[src/rtl/lsu_if.sv]
// Execute-side, memory and writeback bus bundle for the lsu.
// Optional misalign_o exists only when LSU_MISALIGN_TRAP_EN is defined.
interface lsu_if #(
  parameter int unsigned Xlen = 64
);
  localparam int unsigned Nb = Xlen / 8;

  logic            valid_i;
  logic            ready_o;
  logic            store_i;
  logic [2:0]      funct3_i;
  logic [Xlen-1:0] addr_i;
  logic [Xlen-1:0] wdata_i;
  logic [4:0]      rd_i;
  logic            mem_valid_o;
  logic            mem_ready_i;
  logic            mem_we_o;
  logic [Xlen-1:0] mem_addr_o;
  logic [Xlen-1:0] mem_wdata_o;
  logic [Nb-1:0]   mem_wmask_o;
  logic            mem_rvalid_i;
  logic [Xlen-1:0] mem_rdata_i;
  logic            wb_valid_o;
  logic            wb_ready_i;
  logic            wb_we_o;
  logic [4:0]      wb_rd_o;
  logic [Xlen-1:0] wb_data_o;
`ifdef LSU_MISALIGN_TRAP_EN
  logic            misalign_o;
`endif

  modport slave (
    input  valid_i, store_i, funct3_i, addr_i, wdata_i, rd_i,
    input  mem_ready_i, mem_rvalid_i, mem_rdata_i, wb_ready_i,
    output ready_o, mem_valid_o, mem_we_o, mem_addr_o, mem_wdata_o, mem_wmask_o,
    output wb_valid_o, wb_we_o, wb_rd_o, wb_data_o
`ifdef LSU_MISALIGN_TRAP_EN
    , output misalign_o
`endif
  );

  modport master (
    output valid_i, store_i, funct3_i, addr_i, wdata_i, rd_i,
    output mem_ready_i, mem_rvalid_i, mem_rdata_i, wb_ready_i,
    input  ready_o, mem_valid_o, mem_we_o, mem_addr_o, mem_wdata_o, mem_wmask_o,
    input  wb_valid_o, wb_we_o, wb_rd_o, wb_data_o
`ifdef LSU_MISALIGN_TRAP_EN
    , input misalign_o
`endif
  );
endinterface

[src/rtl/lsu.sv]
// Load/store unit: one memory access in flight, lane alignment and load extension.
// Define LSU_MISALIGN_TRAP_EN to report misaligned accesses instead of rounding them down.
module lsu #(
  parameter int unsigned Xlen = 64
) (
  input logic  clk_i,
  input logic  rst_ni,
  lsu_if.slave bus
);
  localparam int unsigned Nb = Xlen / 8;
  localparam int unsigned Ob = $clog2(Nb);

  typedef enum logic [1:0] {StIdle, StReq, StWait, StResp} state_e;

  state_e          r_state;
  logic            r_store;
  logic [1:0]      r_size;
  logic            r_uns;
  logic [Ob-1:0]   r_off;
  logic [4:0]      r_rd;
  logic            r_mem_valid;
  logic            r_mem_we;
  logic [Xlen-1:0] r_mem_addr;
  logic [Xlen-1:0] r_mem_wdata;
  logic [Nb-1:0]   r_mem_wmask;
  logic            r_wb_valid;
  logic            r_wb_we;
  logic [4:0]      r_wb_rd;
  logic [Xlen-1:0] r_wb_data;
`ifdef LSU_MISALIGN_TRAP_EN
  logic            r_misalign;
`endif

  logic [1:0]      w_size;
  int unsigned     w_bytes;
  logic [Xlen-1:0] w_align_mask;
  logic            w_misalign;
  logic [Xlen-1:0] w_eff;
  logic [Ob-1:0]   w_off;
  logic [Nb-1:0]   w_lane;
  logic [Xlen-1:0] w_mem_addr;
  logic [Nb-1:0]   w_mask;
  logic [Xlen-1:0] w_wdata;
  logic [Xlen-1:0] w_shift;
  int unsigned     w_rbits;
  logic            w_sign;
  logic [Xlen-1:0] w_ext;

  // Request-side decode from the incoming access.
  always_comb begin
    w_size = bus.funct3_i[1:0];
    // Doubleword encodings degrade to word accesses on a 32-bit datapath.
    if (Xlen == 32 && w_size == 2'd3) w_size = 2'd2;
    w_bytes      = 32'd1 << w_size;
    w_align_mask = Xlen'(w_bytes - 32'd1);
    w_misalign   = |(bus.addr_i & w_align_mask);
    w_eff        = bus.addr_i & ~w_align_mask;
    w_off        = w_eff[Ob-1:0];
    w_lane       = '0;
    for (int unsigned i = 0; i < Nb; i++) w_lane[i] = (i < w_bytes);
    w_mask     = w_lane << w_off;
    w_wdata    = bus.wdata_i << {w_off, 3'b000};
    w_mem_addr = {w_eff[Xlen-1:Ob], {Ob{1'b0}}};
  end

  // Load data extraction from the captured offset and size.
  always_comb begin
    w_shift = bus.mem_rdata_i >> {r_off, 3'b000};
    w_rbits = 32'd8 << r_size;
    w_sign  = 1'b0;
    for (int unsigned i = 0; i < Xlen; i++) begin
      if (i == w_rbits - 32'd1) w_sign = w_shift[i] & ~r_uns;
    end
    w_ext = '0;
    for (int unsigned i = 0; i < Xlen; i++) w_ext[i] = (i < w_rbits) ? w_shift[i] : w_sign;
  end

  always_ff @(posedge clk_i or negedge rst_ni) begin
    if (!rst_ni) begin
      r_state     <= StIdle;
      r_store     <= 1'b0;
      r_size      <= '0;
      r_uns       <= 1'b0;
      r_off       <= '0;
      r_rd        <= '0;
      r_mem_valid <= 1'b0;
      r_mem_we    <= 1'b0;
      r_mem_addr  <= '0;
      r_mem_wdata <= '0;
      r_mem_wmask <= '0;
      r_wb_valid  <= 1'b0;
      r_wb_we     <= 1'b0;
      r_wb_rd     <= '0;
      r_wb_data   <= '0;
`ifdef LSU_MISALIGN_TRAP_EN
      r_misalign  <= 1'b0;
`endif
    end else begin
      unique case (r_state)
        StIdle: begin
          if (bus.valid_i) begin
            r_store <= bus.store_i;
            r_size  <= w_size;
            r_uns   <= bus.funct3_i[2];
            r_off   <= w_off;
            r_rd    <= bus.rd_i;
`ifdef LSU_MISALIGN_TRAP_EN
            if (w_misalign) begin
              r_state    <= StResp;
              r_wb_valid <= 1'b1;
              r_wb_we    <= 1'b0;
              r_wb_rd    <= '0;
              r_wb_data  <= bus.addr_i;
              r_misalign <= 1'b1;
            end else begin
`else
            begin
`endif
              r_state     <= StReq;
              r_mem_valid <= 1'b1;
              r_mem_we    <= bus.store_i;
              r_mem_addr  <= w_mem_addr;
              r_mem_wdata <= w_wdata;
              r_mem_wmask <= w_mask;
            end
          end
        end
        StReq: begin
          if (bus.mem_ready_i) begin
            r_mem_valid <= 1'b0;
            if (r_store) begin
              r_state    <= StResp;
              r_wb_valid <= 1'b1;
              r_wb_we    <= 1'b0;
              r_wb_rd    <= '0;
              r_wb_data  <= '0;
            end else begin
              r_state <= StWait;
            end
          end
        end
        StWait: begin
          if (bus.mem_rvalid_i) begin
            r_state    <= StResp;
            r_wb_valid <= 1'b1;
            r_wb_we    <= 1'b1;
            r_wb_rd    <= r_rd;
            r_wb_data  <= w_ext;
          end
        end
        StResp: begin
          if (bus.wb_ready_i) begin
            r_state    <= StIdle;
            r_wb_valid <= 1'b0;
            r_wb_we    <= 1'b0;
            r_wb_rd    <= '0;
            r_wb_data  <= '0;
`ifdef LSU_MISALIGN_TRAP_EN
            r_misalign <= 1'b0;
`endif
          end
        end
        default: r_state <= StIdle;
      endcase
    end
  end

`ifndef LSU_MISALIGN_TRAP_EN
  logic w_unused;
  assign w_unused = w_misalign;
`endif

  assign bus.ready_o     = (r_state == StIdle);
  assign bus.mem_valid_o = r_mem_valid;
  assign bus.mem_we_o    = r_mem_we;
  assign bus.mem_addr_o  = r_mem_addr;
  assign bus.mem_wdata_o = r_mem_wdata;
  assign bus.mem_wmask_o = r_mem_wmask;
  assign bus.wb_valid_o  = r_wb_valid;
  assign bus.wb_we_o     = r_wb_we;
  assign bus.wb_rd_o     = r_wb_rd;
  assign bus.wb_data_o   = r_wb_data;
`ifdef LSU_MISALIGN_TRAP_EN
  assign bus.misalign_o  = r_misalign;
`endif
endmodule

[src/flat_wrapper.sv]
// flat-port wrapper written by rule: the top's interface ports become plain ports
module lsu_flat 
#(
  parameter int unsigned Xlen = 64
)
  (clk_i, rst_ni, bus_valid_i, bus_store_i, bus_funct3_i, bus_addr_i, bus_wdata_i, bus_rd_i, bus_mem_ready_i, bus_mem_rvalid_i, bus_mem_rdata_i, bus_wb_ready_i, bus_ready_o, bus_mem_valid_o, bus_mem_we_o, bus_mem_addr_o, bus_mem_wdata_o, bus_mem_wmask_o, bus_wb_valid_o, bus_wb_we_o, bus_wb_rd_o, bus_wb_data_o);
  lsu_if #(.Xlen(Xlen)) bus_i ();
  input logic clk_i;
  input logic rst_ni;
  input wire logic [$bits(bus_i.valid_i)-1:0] bus_valid_i;
  input wire logic [$bits(bus_i.store_i)-1:0] bus_store_i;
  input wire logic [$bits(bus_i.funct3_i)-1:0] bus_funct3_i;
  input wire logic [$bits(bus_i.addr_i)-1:0] bus_addr_i;
  input wire logic [$bits(bus_i.wdata_i)-1:0] bus_wdata_i;
  input wire logic [$bits(bus_i.rd_i)-1:0] bus_rd_i;
  input wire logic [$bits(bus_i.mem_ready_i)-1:0] bus_mem_ready_i;
  input wire logic [$bits(bus_i.mem_rvalid_i)-1:0] bus_mem_rvalid_i;
  input wire logic [$bits(bus_i.mem_rdata_i)-1:0] bus_mem_rdata_i;
  input wire logic [$bits(bus_i.wb_ready_i)-1:0] bus_wb_ready_i;
  output wire logic [$bits(bus_i.ready_o)-1:0] bus_ready_o;
  output wire logic [$bits(bus_i.mem_valid_o)-1:0] bus_mem_valid_o;
  output wire logic [$bits(bus_i.mem_we_o)-1:0] bus_mem_we_o;
  output wire logic [$bits(bus_i.mem_addr_o)-1:0] bus_mem_addr_o;
  output wire logic [$bits(bus_i.mem_wdata_o)-1:0] bus_mem_wdata_o;
  output wire logic [$bits(bus_i.mem_wmask_o)-1:0] bus_mem_wmask_o;
  output wire logic [$bits(bus_i.wb_valid_o)-1:0] bus_wb_valid_o;
  output wire logic [$bits(bus_i.wb_we_o)-1:0] bus_wb_we_o;
  output wire logic [$bits(bus_i.wb_rd_o)-1:0] bus_wb_rd_o;
  output wire logic [$bits(bus_i.wb_data_o)-1:0] bus_wb_data_o;
  assign bus_i.valid_i = bus_valid_i;
  assign bus_i.store_i = bus_store_i;
  assign bus_i.funct3_i = bus_funct3_i;
  assign bus_i.addr_i = bus_addr_i;
  assign bus_i.wdata_i = bus_wdata_i;
  assign bus_i.rd_i = bus_rd_i;
  assign bus_i.mem_ready_i = bus_mem_ready_i;
  assign bus_i.mem_rvalid_i = bus_mem_rvalid_i;
  assign bus_i.mem_rdata_i = bus_mem_rdata_i;
  assign bus_i.wb_ready_i = bus_wb_ready_i;
  assign bus_ready_o = bus_i.ready_o;
  assign bus_mem_valid_o = bus_i.mem_valid_o;
  assign bus_mem_we_o = bus_i.mem_we_o;
  assign bus_mem_addr_o = bus_i.mem_addr_o;
  assign bus_mem_wdata_o = bus_i.mem_wdata_o;
  assign bus_mem_wmask_o = bus_i.mem_wmask_o;
  assign bus_wb_valid_o = bus_i.wb_valid_o;
  assign bus_wb_we_o = bus_i.wb_we_o;
  assign bus_wb_rd_o = bus_i.wb_rd_o;
  assign bus_wb_data_o = bus_i.wb_data_o;
  lsu #(.Xlen(Xlen)) u_core (.clk_i(clk_i), .rst_ni(rst_ni), .bus(bus_i));
endmodule
[config.mk]
export PLATFORM = ihp-sg13g2
export DESIGN_NAME = lsu_flat
export DESIGN_NICKNAME = d
export VERILOG_FILES = /design/src/rtl/lsu_if.sv /design/src/rtl/lsu.sv /design/src/flat_wrapper.sv
export SDC_FILE = /design/constraint.sdc
export NUM_CORES = 1
export LEC_CHECK = 0
export BUFFER_PORTS_ARGS = -buffer_cell sg13g2_buf_2
export CAP_MARGIN = 20
export CORE_MARGIN = 18
export CORE_UTILIZATION = 49
export CTS_CLUSTER_DIAMETER = 30
export DETAILED_ROUTE_END_ITERATION = 10
export PLACE_DENSITY = 0.75
export RECOVER_POWER = 100
export SLEW_MARGIN = 20
export SYNTH_ARGS = -nofsm -noshare
export SYNTH_HDL_FRONTEND = slang
export SYNTH_SLANG_ARGS = --single-unit
[constraint.sdc]
create_clock -name clk_i -period 1.5 [get_ports clk_i]
set_input_delay 0.3 -clock clk_i [delete_from_list [all_inputs] [get_ports clk_i]]
set_output_delay 0.3 -clock clk_i [all_outputs]
set_load 0.03 [all_outputs]
# After elaboration in Yosys (flattened, before gate mapping)

Cells that the tools add are included.

Register bits: 219
Bits of input ports: 207
Output and inout bits: 210

Add/subtract/negate cells: 2
$lt $le $gt $ge: 72
Equal/unequal tests: 71
Shifts and indexed selects: 5
Mux-type cells: 155
Bitwise gates (word level): 67
Reduce and logical (&&, ||, !) cells: 8

Operators with widths:

| cell                    | count |
|---|---|
| $eq A6 B32 Y1 const A   | 32 |
| $lt A6 B32 Y1 const A   | 32 |
| $eq A5 B32 Y1 const A   | 16 |
| $lt A5 B32 Y1 const A   | 16 |
| $eq A4 B32 Y1 const A   | 8 |
| $lt A3 B32 Y1 const A   | 8 |
| $lt A4 B32 Y1 const A   | 8 |
| $mux W64                | 4 |
| $pmux W64 S3            | 1 |
| $mux W1                 | 137 |
| $eq A3 B32 Y1 const A   | 4 |
| $lt A1 B32 Y1 const A   | 4 |
| $lt A2 B32 Y1 const A   | 4 |
| $and A1 B1 Y1           | 64 |
| $and A64 B64 Y64        | 1 |
| $eq A2 B32 Y1 const A   | 2 |
| $not A64 Y64            | 1 |
| $shl A64 B6 Y64         | 1 |
| $shr A64 B6 Y64         | 1 |
| $sub A32 B1 Y33 const B | 1 |
| $eq A1 B32 Y1 const A   | 1 |
| $logic_not A32 Y1       | 1 |
| $shl A1 B2 Y32 const A  | 1 |
| $shl A4 B2 Y32 const A  | 1 |
| 20 further kinds        | 31 |

# Logic depth before layout (Yosys ltp)

Gate-level depths: netlist (run 1).

Word-level depth: 70
Mapped depth: 10

# Least setup slack after synthesis (run 1)

Ideal clock, no wire load.

Path type: input -> register
Start: in bus_addr_i[1]
End: reg u_core.r_mem_wdata[42], in the netlist u_core.bus.mem_wdata_o[42]
Library setup time: 0.122 ns
Arrival: 1.240 ns
Data required time: 1.378 ns
Slack: 0.138 ns
Cell stages on the path: 8
Buffers on the path: 3
Path through: buf_2 nor2b_1 buf_4 buf_4 mux2_1 mux2_1 mux2_1 mux2_1

Longest elaborated chain between the ends: 2

RTL lines:

| element                | line               | RTL |
|---|---|---|
| start: declaration     | flat_wrapper.sv:13 | `input wire logic [$bits(bus_i.addr_i)-1:0] bus_addr_i;` |
| $and A64 B64 Y64       | lsu.sv:57          | `w_eff = bus.addr_i & ~w_align_mask;` |
| $shl A64 B6 Y64        | lsu.sv:62          | `w_wdata = bus.wdata_i << {w_off, 3'b000};` |
| end signal: assignment | lsu.sv:123         | `r_mem_wdata <= w_wdata;` |
| end: declaration       | lsu.sv:24          | `logic [Xlen-1:0] r_mem_wdata;` |

No other way between the ends.
A chain may end at the register's enable or synchronous reset.

# Final worst setup path (run 1)

Start: reg u_core.r_off[0]
End: reg u_core.r_wb_data[27], in the netlist u_core.bus.wb_data_o[27]

Longest elaborated chain between the ends: 69
Elaborated cells between the ends (all ways): 132

RTL lines:

| element                  | line       | RTL |
|---|---|---|
| start: declaration       | lsu.sv:19  | `logic [Ob-1:0] r_off;` |
| start signal: assignment | lsu.sv:105 | `r_off <= w_off;` |
| $shr A64 B6 Y64 *        | lsu.sv:68  | `w_shift = bus.mem_rdata_i >> {r_off, 3'b000};` |
| $and A1 B1 Y1            | lsu.sv:72  | `if (i == w_rbits - 32'd1) w_sign = w_shift[i] & ~r_uns;` |
| $mux W1 (64 in a row)    | lsu.sv:72  |  |
| $mux W1 *                | lsu.sv:75  | `for (int unsigned i = 0; i < Xlen; i++) w_ext[i] = (i < w_rbits) ? w_shift[i] : w_sign;` |
| $mux W64 *               | lsu.sv:143 | `if (bus.mem_rvalid_i) begin` |
| $pmux W64 S3 *           | lsu.sv:99  | `unique case (r_state)` |
| end signal: assignment   | lsu.sv:148 | `r_wb_data <= w_ext;` |
| end: declaration         | lsu.sv:29  | `logic [Xlen-1:0] r_wb_data;` |

Every way passes the cells marked *; elsewhere a longest branch is shown, timed or not. The select of a mux whose other input is x is not followed.

==> results of run 1 <==
-- critical path: stages (launching register included) --
cell and delay, ns:
dfrbpq_1 0.25, buf_2 0.19, buf_1 0.21, buf_1 0.17, mux2_1 0.20, a21o_1 0.15
a22oi_1 0.09, nand2_1 0.07
-- layout make-up --
class	count	area [µm²]
Fill cell	2130	14400
Sequential cell	219	10700
Multi-Input combinational cell	786	10200
Timing Repair Buffer	635	5350
Clock buffer	88	3880
Inverter	60	327
Clock inverter	27	187
Tie cell	3	21.8
-- flip-flops by register name (all words and copies together), names as in the netlist, 2 cells and up --
signal	cells
u_core.bus.mem_addr_o	61
u_core.bus.mem_wdata_o	64
u_core.bus.mem_wmask_o	8
u_core.bus.wb_data_o	64
u_core.bus.wb_rd_o	5
u_core.r_off	3
u_core.r_rd	5
u_core.r_size	2
u_core.r_state	2
-- kinds of logic after synthesis --
group	after synthesis	share of synthesized area
AO/OA/AOI/OAI	203	0.0914
buffers and inverters	165	0.0645
flip-flops	219	0.480
multiplexers	279	0.243
other	1	0.000325
AND/OR/NAND/NOR	304	0.121
-- metal layers --
metal	track usage	wire (µm)	vias to the layer above
Metal1	-	-	5601
Metal2	0.336	33600	5585
Metal3	0.198	27000	469
Metal4	0.00567	3440	2
Metal5	0	21	-
-- cells in the final DEF, fill, tap and decap left out, drive strengths merged --
cell type / n
buf: 723
mux2: 260
dfrbpq: 219
nand2: 123
o21ai: 95
inv: 87
a22oi: 63
nor2: 36
and3: 35
nand3: 30
a21o: 23
a21oi: 22
and2: 21
mux4: 19
nor3: 15
nand2b: 13
or2: 8
and4: 8
nor2b: 8
nor4: 4
tielo: 3
or3: 1
nand3b: 1
nand4: 1
-- repair_timing --
action | in CTS | in global routing
setup endpoints to repair | 6 | 11
resized for setup | 2 | 3
setup buffers | 0 | 0
hold buffers | 0 | 0
-- power by group through the flow --
stage | registers, W | clock network, W | logic [W]
CTS | 0.0127 | 0.0112 | 0.0113
floorplan | 0.0145 | 0 | 0.00508
finish | 0.0126 | 0.0112 | 0.0106
global route | 0.0128 | 0.0115 | 0.0113
detailed placement | 0.0126 | 0 | 0.0113
global placement | 0.0126 | 0 | 0.0111
-- through the flow --
step           instances  utilization  worst slack [ns]  TNS, ns  power [W]
4_1_cts             1818        0.696            0.0366        0     0.0352
2_1_floorplan       1173            -             0.138        0     0.0196
3_5_place_dp        1703        0.605            -0.163    -2.72     0.0239
6_report            1818        0.680            0.0640        0     0.0343
3_3_place_gp        1700        0.605           -0.0162  -0.0174     0.0237
5_1_grt             1818        0.680          0.000775        0     0.0356
-- worst paths after layout --
path | from | endpoint | slack (ns) | cells past startpoint
max | u_core.r_off[0] | u_core.bus.wb_data_o[27] | 0.06 | 7
min | bus_addr_i[3] | u_core.bus.mem_addr_o[3] | 0.10 | 2
min in group asynchronous | rst_ni | u_core.bus.mem_addr_o[3] | 0.45 | 2
min reg2reg | u_core.bus.wb_data_o[52] | u_core.bus.wb_data_o[52] | 0.28 | 2
max in group asynchronous | rst_ni | u_core.bus.wb_data_o[5] | 0.47 | 4
max reg2reg | u_core.r_off[0] | u_core.bus.wb_data_o[27] | 0.06 | 7
==> results.yml, run 1 <==
status:
  status: "finished with violations"
  failed_checks: "max-fanout violations"
clock_tree:
  cts_tree: "built"
  clkSlewWorstSetupHoldPaths_ns: 0.02
  cts-root-buf: "buf_8"
  numCtsBuffers: 77
  clock-sinks: 219
  clk_latency_ns: 0.39
  h-tree-depth: 4
  cts_max_path_buffers: 3
final_layout:
  antenna_cells: 0
  fin_nets: 1989
  fin_area_um2: 30700
  syn_to_final_growth_pct: 37.2
  layout-drive-gt1-share: 0.201
placed_design:
  gp_congestion: 0.619
  io_buffer_count: 413
  place_area_um2: 27300
  dp_hpwl_mm: 51.8
sta:
  hold_ws_ns: 0.102
  rsz0062_at_grt: "no"
  hold_violations: 0
  slew_viol_final: 0
  tightest_slew_ns: 0.361
  finalCritPeriodShare: 0.957
  fin_crit_ns: 1.44
  drv_fanout: 1
  skew_ns: 0.00747
  setup_viol: 0
  fmax_mhz: 696
  relSlewSlack: 0.856
die:
  n_tap_cell: 0
  io-pin-count: 417
  die_h_um: 250
  coreArea_um2: 45100
  start_util: 0.496
  rows: 56
  dieArea_um2: 62300
  die_w_um: 250
power_and_ir_drop:
  leakage_nw: 1170
  combPwrFrac: 0.308
  power.switching_w: 0.0101
  p_sw_frac: 0.295
  power.density_cell_area_nw_per_um2: 1120
  ir_drop_v: 0.0189
  p_int_w: 0.0242
  p_clk_frac: 0.325
  p_seq_frac: 0.367
route:
  drt_iter0_drc: 909
  vias: 11657
  totalWireLength_mm: 64.0
  drc_errors: 0
  drt_pass1_iterations: 4
  wl_per_cell_um: 35.2
  viasPerCell: 6.41
  ant_nets: 0
logic_synthesis:
  synth_top_cell_by_area: "dfrbpq_1"
  yosysSeqAreaShare: 0.480
  synth_flop_cell: "dfrbpq_1"
  netlist.area_leader.share: 0.480
  syn_inst: 1171
  synth.most_common_cell: "mux2_1"
  ys.warnings.count: 1
  syn_avg_cell_area_um2: 19.1
  synth_cell_type_count: 35
  yosys-top-cells-count: "mux2_1 (259), dfrbpq_1 (219), nand2_1 (122)"
  synth.cell_area_um2: 22400
  ys_top_cells_by_area: "dfrbpq_1 (48%), mux2_1 (21%), nand2_1 (4.0%)"
  ys_ff_latch: 219
job:
  drv_cap: 0
grt:
  gr-total-overflow: 0
  grt_max_degree: 17
  grt.total_usage: 0.131
  grt_pass1_wl_mm: 92.2
  antenna_found_initial: 0
  grt_pass1_vias: 11760
setup_path:
  crit_type: "reg2reg"
  path_max_fanout: 8
  critical_path.startpoint_type: "flop"
  worstSetupEndpointType: "flop"
  critPathArrivalTime_ns: 1.70
  cp_data_required_time_ns: 1.76
min_path:
  min_path_type: "in2reg"
(Power assumes the default switching activity.)
==> inputs of run 2 (changes only) <==
--- a/config.mk
+++ b/config.mk
@@ -9,6 +9,7 @@
 export CAP_MARGIN = 20
 export CORE_MARGIN = 18
 export CORE_UTILIZATION = 49
+export CTS_BUF_LIST = sg13g2_buf_2
 export CTS_CLUSTER_DIAMETER = 30
 export DETAILED_ROUTE_END_ITERATION = 10
 export PLACE_DENSITY = 0.75
==> results.yml, run 2 (same netlist as run 1, synthesis figures left out) <==
clock_tree:
  numCtsBuffers: 77
  h-tree-depth: 4
  cts_tree: "built"
  cts-root-buf: "buf_2"
  clkSlewWorstSetupHoldPaths_ns: 0.06
  clock-sinks: 219
  cts_max_path_buffers: 3
  postCtsSetupBuffers: 0
  clk_latency_ns: 0.51
placed_design:
  dp_cells: 1703
  pre_cts_ws_ns: -0.163
  gp_congestion: 0.619
  place_area_um2: 27300
  dp_hpwl_mm: 51.8
  io_buffer_count: 413
sta:
  finalCritPeriodShare: 0.962
  setup_viol: 0
  rsz0062_at_grt: "no"
  fin_crit_ns: 1.44
  fmax_mhz: 693
  hold_violations: 0
  setup_ws_ns: 0.0572
  relSlewSlack: 0.857
  drv_fanout: 1
  slew_viol_final: 0
  skew_ns: 0.0525
  tightest_slew_ns: 0.360
setup_path:
  critPathArrivalTime_ns: 1.81
  worstSetupEndpointType: "flop"
  rr_worst_depth: 7
  reg2reg_slack_ns: 0.06
  r2r-end: "u_core.bus.wb_data_o[41]"
  r2r_start: "u_core.r_off[1]"
  cp_data_required_time_ns: 1.87
  path_max_fanout: 8
  crit_type: "reg2reg"
  critical_path.startpoint_type: "flop"
grt:
  grt_pass1_vias: 11947
  grt_max_degree: 17
  grt.total_usage: 0.131
  grt_pass1_wl_mm: 92.5
  antenna_found_initial: 1
  gr-total-overflow: 0
route:
  drt_pass1_iterations: 7
  ant_nets: 0
  drc_errors: 0
  viasPerCell: 6.29
  wl_per_cell_um: 34.3
  vias: 11907
  totalWireLength_mm: 64.8
  drt_iter0_drc: 925
die:
  io-pin-count: 417
  n_tap_cell: 0
  rows: 56
  coreArea_um2: 45100
  die_h_um: 250
  die_w_um: 250
  dieArea_um2: 62300
  start_util: 0.496
final_layout:
  fin_area_um2: 28900
  fin_nets: 2064
  fill_cells: 2326
  fin_cells: 1893
  layout-drive-gt1-share: 0.195
  final_common_cell: "buf_1"
  multi_input_area_um2: 10200
  regArea_um2: 10700
  antenna_cells: 0
  layout_common_cells: "buf_1 (379), buf_2 (311), mux2_1 (260), dfrbpq_1 (218), nand2_1 (122)"
  syn_to_final_growth_pct: 29.3
power_and_ir_drop:
  power.density_cell_area_nw_per_um2: 908
  ir_drop_v: 0.0137
  leakage_nw: 1200
min_path:
  min_from: "bus_wdata_i[3]"
  hold_depth: 3
  min_path_type: "in2reg"
  min_to: "u_core.bus.mem_wdata_o[3]"
status:
  failed_checks: "max-fanout violations"
  status: "finished with violations"
job:
  drv_cap: 0
[run 2: cell types whose count changed in the layout (fill, tap and decap cells not counted), sizes merged]
cell / before / now
dlygate4sd3: 0 / 75
inv: 87 / 94
buf: 723 / 716
[run 2: metrics by stage]
step	setup TNS [ns]	util	total power, W	hold slack, ns
finish	0	0.641	0.0263	0.0700
CTS	0	0.646	0.0268	0.000250
floorplan	0	-	0.0196	0.278
detailed placement	-2.72	0.605	0.0239	0.275
global placement	-0.0174	0.605	0.0237	0.274
global route	0	0.641	0.0274	0.00259
[run 2: how the worst max path moves through the flow]
stage,startpoint,to,slack (ns),cells after the start
after floorplan,bus_addr_i[1],u_core.bus.mem_wdata_o[42],0.14,8
after global placement,bus_funct3_i[1],u_core.bus.mem_wdata_o[54],-0.02,8
after detailed placement,bus_valid_i,u_core.bus.mem_wmask_o[5],-0.16,8
after CTS,u_core.r_off[1],u_core.bus.wb_data_o[9],0.0003,9
after global routing,u_core.r_off[1],u_core.bus.wb_data_o[9],0.003,9
final,u_core.r_off[1],u_core.bus.wb_data_o[41],0.06,7
[run 2: layout make-up]
| cell class | instances | area share |
|---|---|---|
| sequential | 219 | 0.371 |
| timing repair buffer | 710 | 0.230 |
| clock inverter | 34 | 0.00935 |
| inverter | 60 | 0.0113 |
| tie | 3 | 0.000753 |
| multi-input combinational | 786 | 0.352 |
| clock buffer | 81 | 0.0254 |
[run 2: repair_timing]
item | 4_1_cts | 5_1_grt
endpoints found under the hold margin | 49 | 26
hold buffers | 49 | 26
setup endpoints to repair | 4 | 68
resized for setup | 1 | 8
[run 2: report_power, final]
part / internal (W) / switching [W] / total [W]
logic: 0.00446 / 0.00630 / 0.0108
registers: 0.0115 / 0.00108 / 0.0126
clock network: 0.00119 / 0.00174 / 0.00293
total: 0.0171 / 0.00912 / 0.0263
[run 2: per-layer routing]
metal / vias to the layer above / wire length, µm / global-route usage
Metal3: 492 / 27100 / 0.199
Metal1: 5730 / - / -
Metal4: 10 / 3310 / 0.00581
Metal5: - / 195 / 0.000614
Metal2: 5675 / 34300 / 0.335
[run 2: critical path: stages, from the launching register on]
cell	delay, ns
dfrbpq_2	0.26
mux2_1	0.23
mux4_1	0.21
a22oi_1	0.10
buf_2	0.16
buf_2	0.14
and3_1	0.16
o21ai_1	0.07
==> inputs of run 3 (changes only) <==
--- a/config.mk
+++ b/config.mk
@@ -10,9 +10,8 @@
 export CORE_MARGIN = 18
 export CORE_UTILIZATION = 49
 export CTS_BUF_LIST = sg13g2_buf_2
-export CTS_CLUSTER_DIAMETER = 30
 export DETAILED_ROUTE_END_ITERATION = 10
-export PLACE_DENSITY = 0.75
+export PLACE_DENSITY = 0.78
 export RECOVER_POWER = 100
 export SLEW_MARGIN = 20
 export SYNTH_ARGS = -nofsm -noshare
==> constraint.sdc (replaced) <==
create_clock -name clk_i -period 1.2 [get_ports clk_i]
set_input_delay 0.24 -clock clk_i [delete_from_list [all_inputs] [get_ports clk_i]]
set_output_delay 0.24 -clock clk_i [all_outputs]
set_load 0.03 [all_outputs]
==> results.yml, run 3 (same netlist as run 1, synthesis figures left out) <==
status:
  status: "finished with violations"
  failed_checks: "negative setup slack"
route:
  metal3WireLength_mm: 27.3
  drt_pass1_iterations: 5
  totalWireLength_mm: 66.2
  drt-metal2-wl_mm: 35.0
  wl_metal4_mm: 3.69
  vias: 12065
  viasPerCell: 6.20
  ant_nets: 0
  drt_iter0_drc: 961
  drc_errors: 0
  wl_per_cell_um: 34.0
setup_path:
  critPathArrivalTime_ns: 1.68
  worstSetupEndpointType: "flop"
  crit_type: "reg2reg"
  critical_path.startpoint_type: "flop"
  cp_data_required_time_ns: 1.51
  rr_worst_depth: 7
  path_max_fanout: 8
sta:
  hold_ws_ns: 0.0556
  rsz0062_at_grt: "yes"
  finalCritPeriodShare: 1.14
  setup_ws_ns: -0.172
  hold_violations: 0
  fmax_mhz: 729
  fin_crit_ns: 1.37
  skew_ns: 0.0533
  slew_viol_final: 0
  setup_viol: 174
  relSlewSlack: 0.886
  tightest_slew_ns: 0.286
  drv_fanout: 0
die:
  coreArea_um2: 45100
  start_util: 0.496
  die_w_um: 250
  io-pin-count: 417
  n_tap_cell: 0
  die_h_um: 250
  rows: 56
  dieArea_um2: 62300
clock_tree:
  cts_max_path_buffers: 3
  numCtsBuffers: 62
  clk_latency_ns: 0.48
  cts-root-buf: "buf_2"
  clock-sinks: 219
  clkSlewWorstSetupHoldPaths_ns: 0.06
  h-tree-depth: 3
  cts_tree: "built"
power_and_ir_drop:
  combPwrFrac: 0.438
  power.switching_w: 0.0115
  power.density_cell_area_nw_per_um2: 1110
  p_int_w: 0.0221
  p_sw_frac: 0.342
  ir_drop_v: 0.0263
  p_clk_frac: 0.093
  p_seq_frac: 0.468
  leakage_nw: 1180
final_layout:
  antenna_cells: 0
  layout-drive-gt1-share: 0.251
  layout_common_cells: "buf_2 (370), buf_1 (320), mux2_1 (258), dfrbpq_1 (215), nand2_1 (116)"
  syn_to_final_growth_pct: 34.9
  fin_nets: 2122
  final_common_cell: "buf_2"
grt:
  grt_pass1_wl_mm: 94.7
  grt_max_degree: 9
  antenna_found_initial: 0
  gr-total-overflow: 0
  grt.total_usage: 0.134
  grt_pass1_vias: 12358
placed_design:
  io_buffer_count: 413
  gp_congestion: 0.633
  dp_hpwl_mm: 51.9
  pre_cts_ws_ns: -0.149
job:
  drv_cap: 0
min_path:
  min_path_type: "in2reg"
  hold_depth: 3
-- run 3: metrics by stage --
step	cell area [µm²]	util	total power, W	TNS [ns]	std cells
2_1_floorplan	22500	-	0.0245	-2.19	1173
3_5_place_dp	28400	0.630	0.0304	-12.95	1762
6_report	30200	0.669	0.0336	-12.98	1947
4_1_cts	30400	0.673	0.0336	-6.67	1927
3_3_place_gp	28400	0.630	0.0301	-8.28	1762
5_1_grt	30200	0.669	0.0350	-25.30	1947
-- run 3: routing by layer --
layer | vias to the layer above | track usage | part of all wire
Metal2 | 5696 | 0.343 | 0.53
Metal4 | 14 | 0.00931 | 0.056
Metal3 | 526 | 0.198 | 0.41
Metal1 | 5829 | - | -
Metal5 | - | 0.00139 | 0.0031
-- run 3: final cells by class --
cell class | instances | area (µm²)
clock buffers | 65 | 590
clock inverters | 31 | 183
fillers | 2144 | 14900
inverters | 60 | 327
multi-input cells | 786 | 10200
flip-flops and latches | 219 | 10700
tie cells | 3 | 21.8
repair buffers | 783 | 8070
-- run 3: power groups by stage --
stage	clock network (W)	logic [W]	registers, W
finish	0.00313	0.0147	0.0157
detailed placement	0	0.0146	0.0158
global route	0.00345	0.0156	0.0159
floorplan	0	0.00637	0.0181
global placement	0	0.0143	0.0158
CTS	0.00305	0.0149	0.0157
-- run 3: path summary, 6_finish.rpt --
kind | start | to | slack [ns]
setup / recovery | u_core.r_off[1] | u_core.bus.wb_data_o[59] | -0.17
hold / removal | bus_addr_i[2] | u_core.bus.mem_wmask_o[4] | 0.06
setup reg to reg | u_core.r_off[1] | u_core.bus.wb_data_o[59] | -0.17
hold reg to reg | u_core.bus.wb_data_o[32] | u_core.bus.wb_data_o[32] | 0.29
max in group asynchronous | rst_ni | u_core.bus.mem_addr_o[34] | -0.12
min in group asynchronous | rst_ni | u_core.bus.mem_wdata_o[17] | 0.47
-- run 3: critical path, stage by stage (launching register included) --
cell	delay, ns
dfrbpq_2	0.26
mux2_2	0.21
mux4_1	0.20
a22oi_1	0.17
buf_8	0.14
buf_8	0.08
and3_1	0.11
o21ai_1	0.06
-- run 3: timing repair --
action,in CTS,in global routing
pin swaps,6,10
setup endpoints to repair,64,76
endpoints found under the hold margin,64,12
gates resized for setup,25,30
hold buffers,64,12
setup buffers,5,8
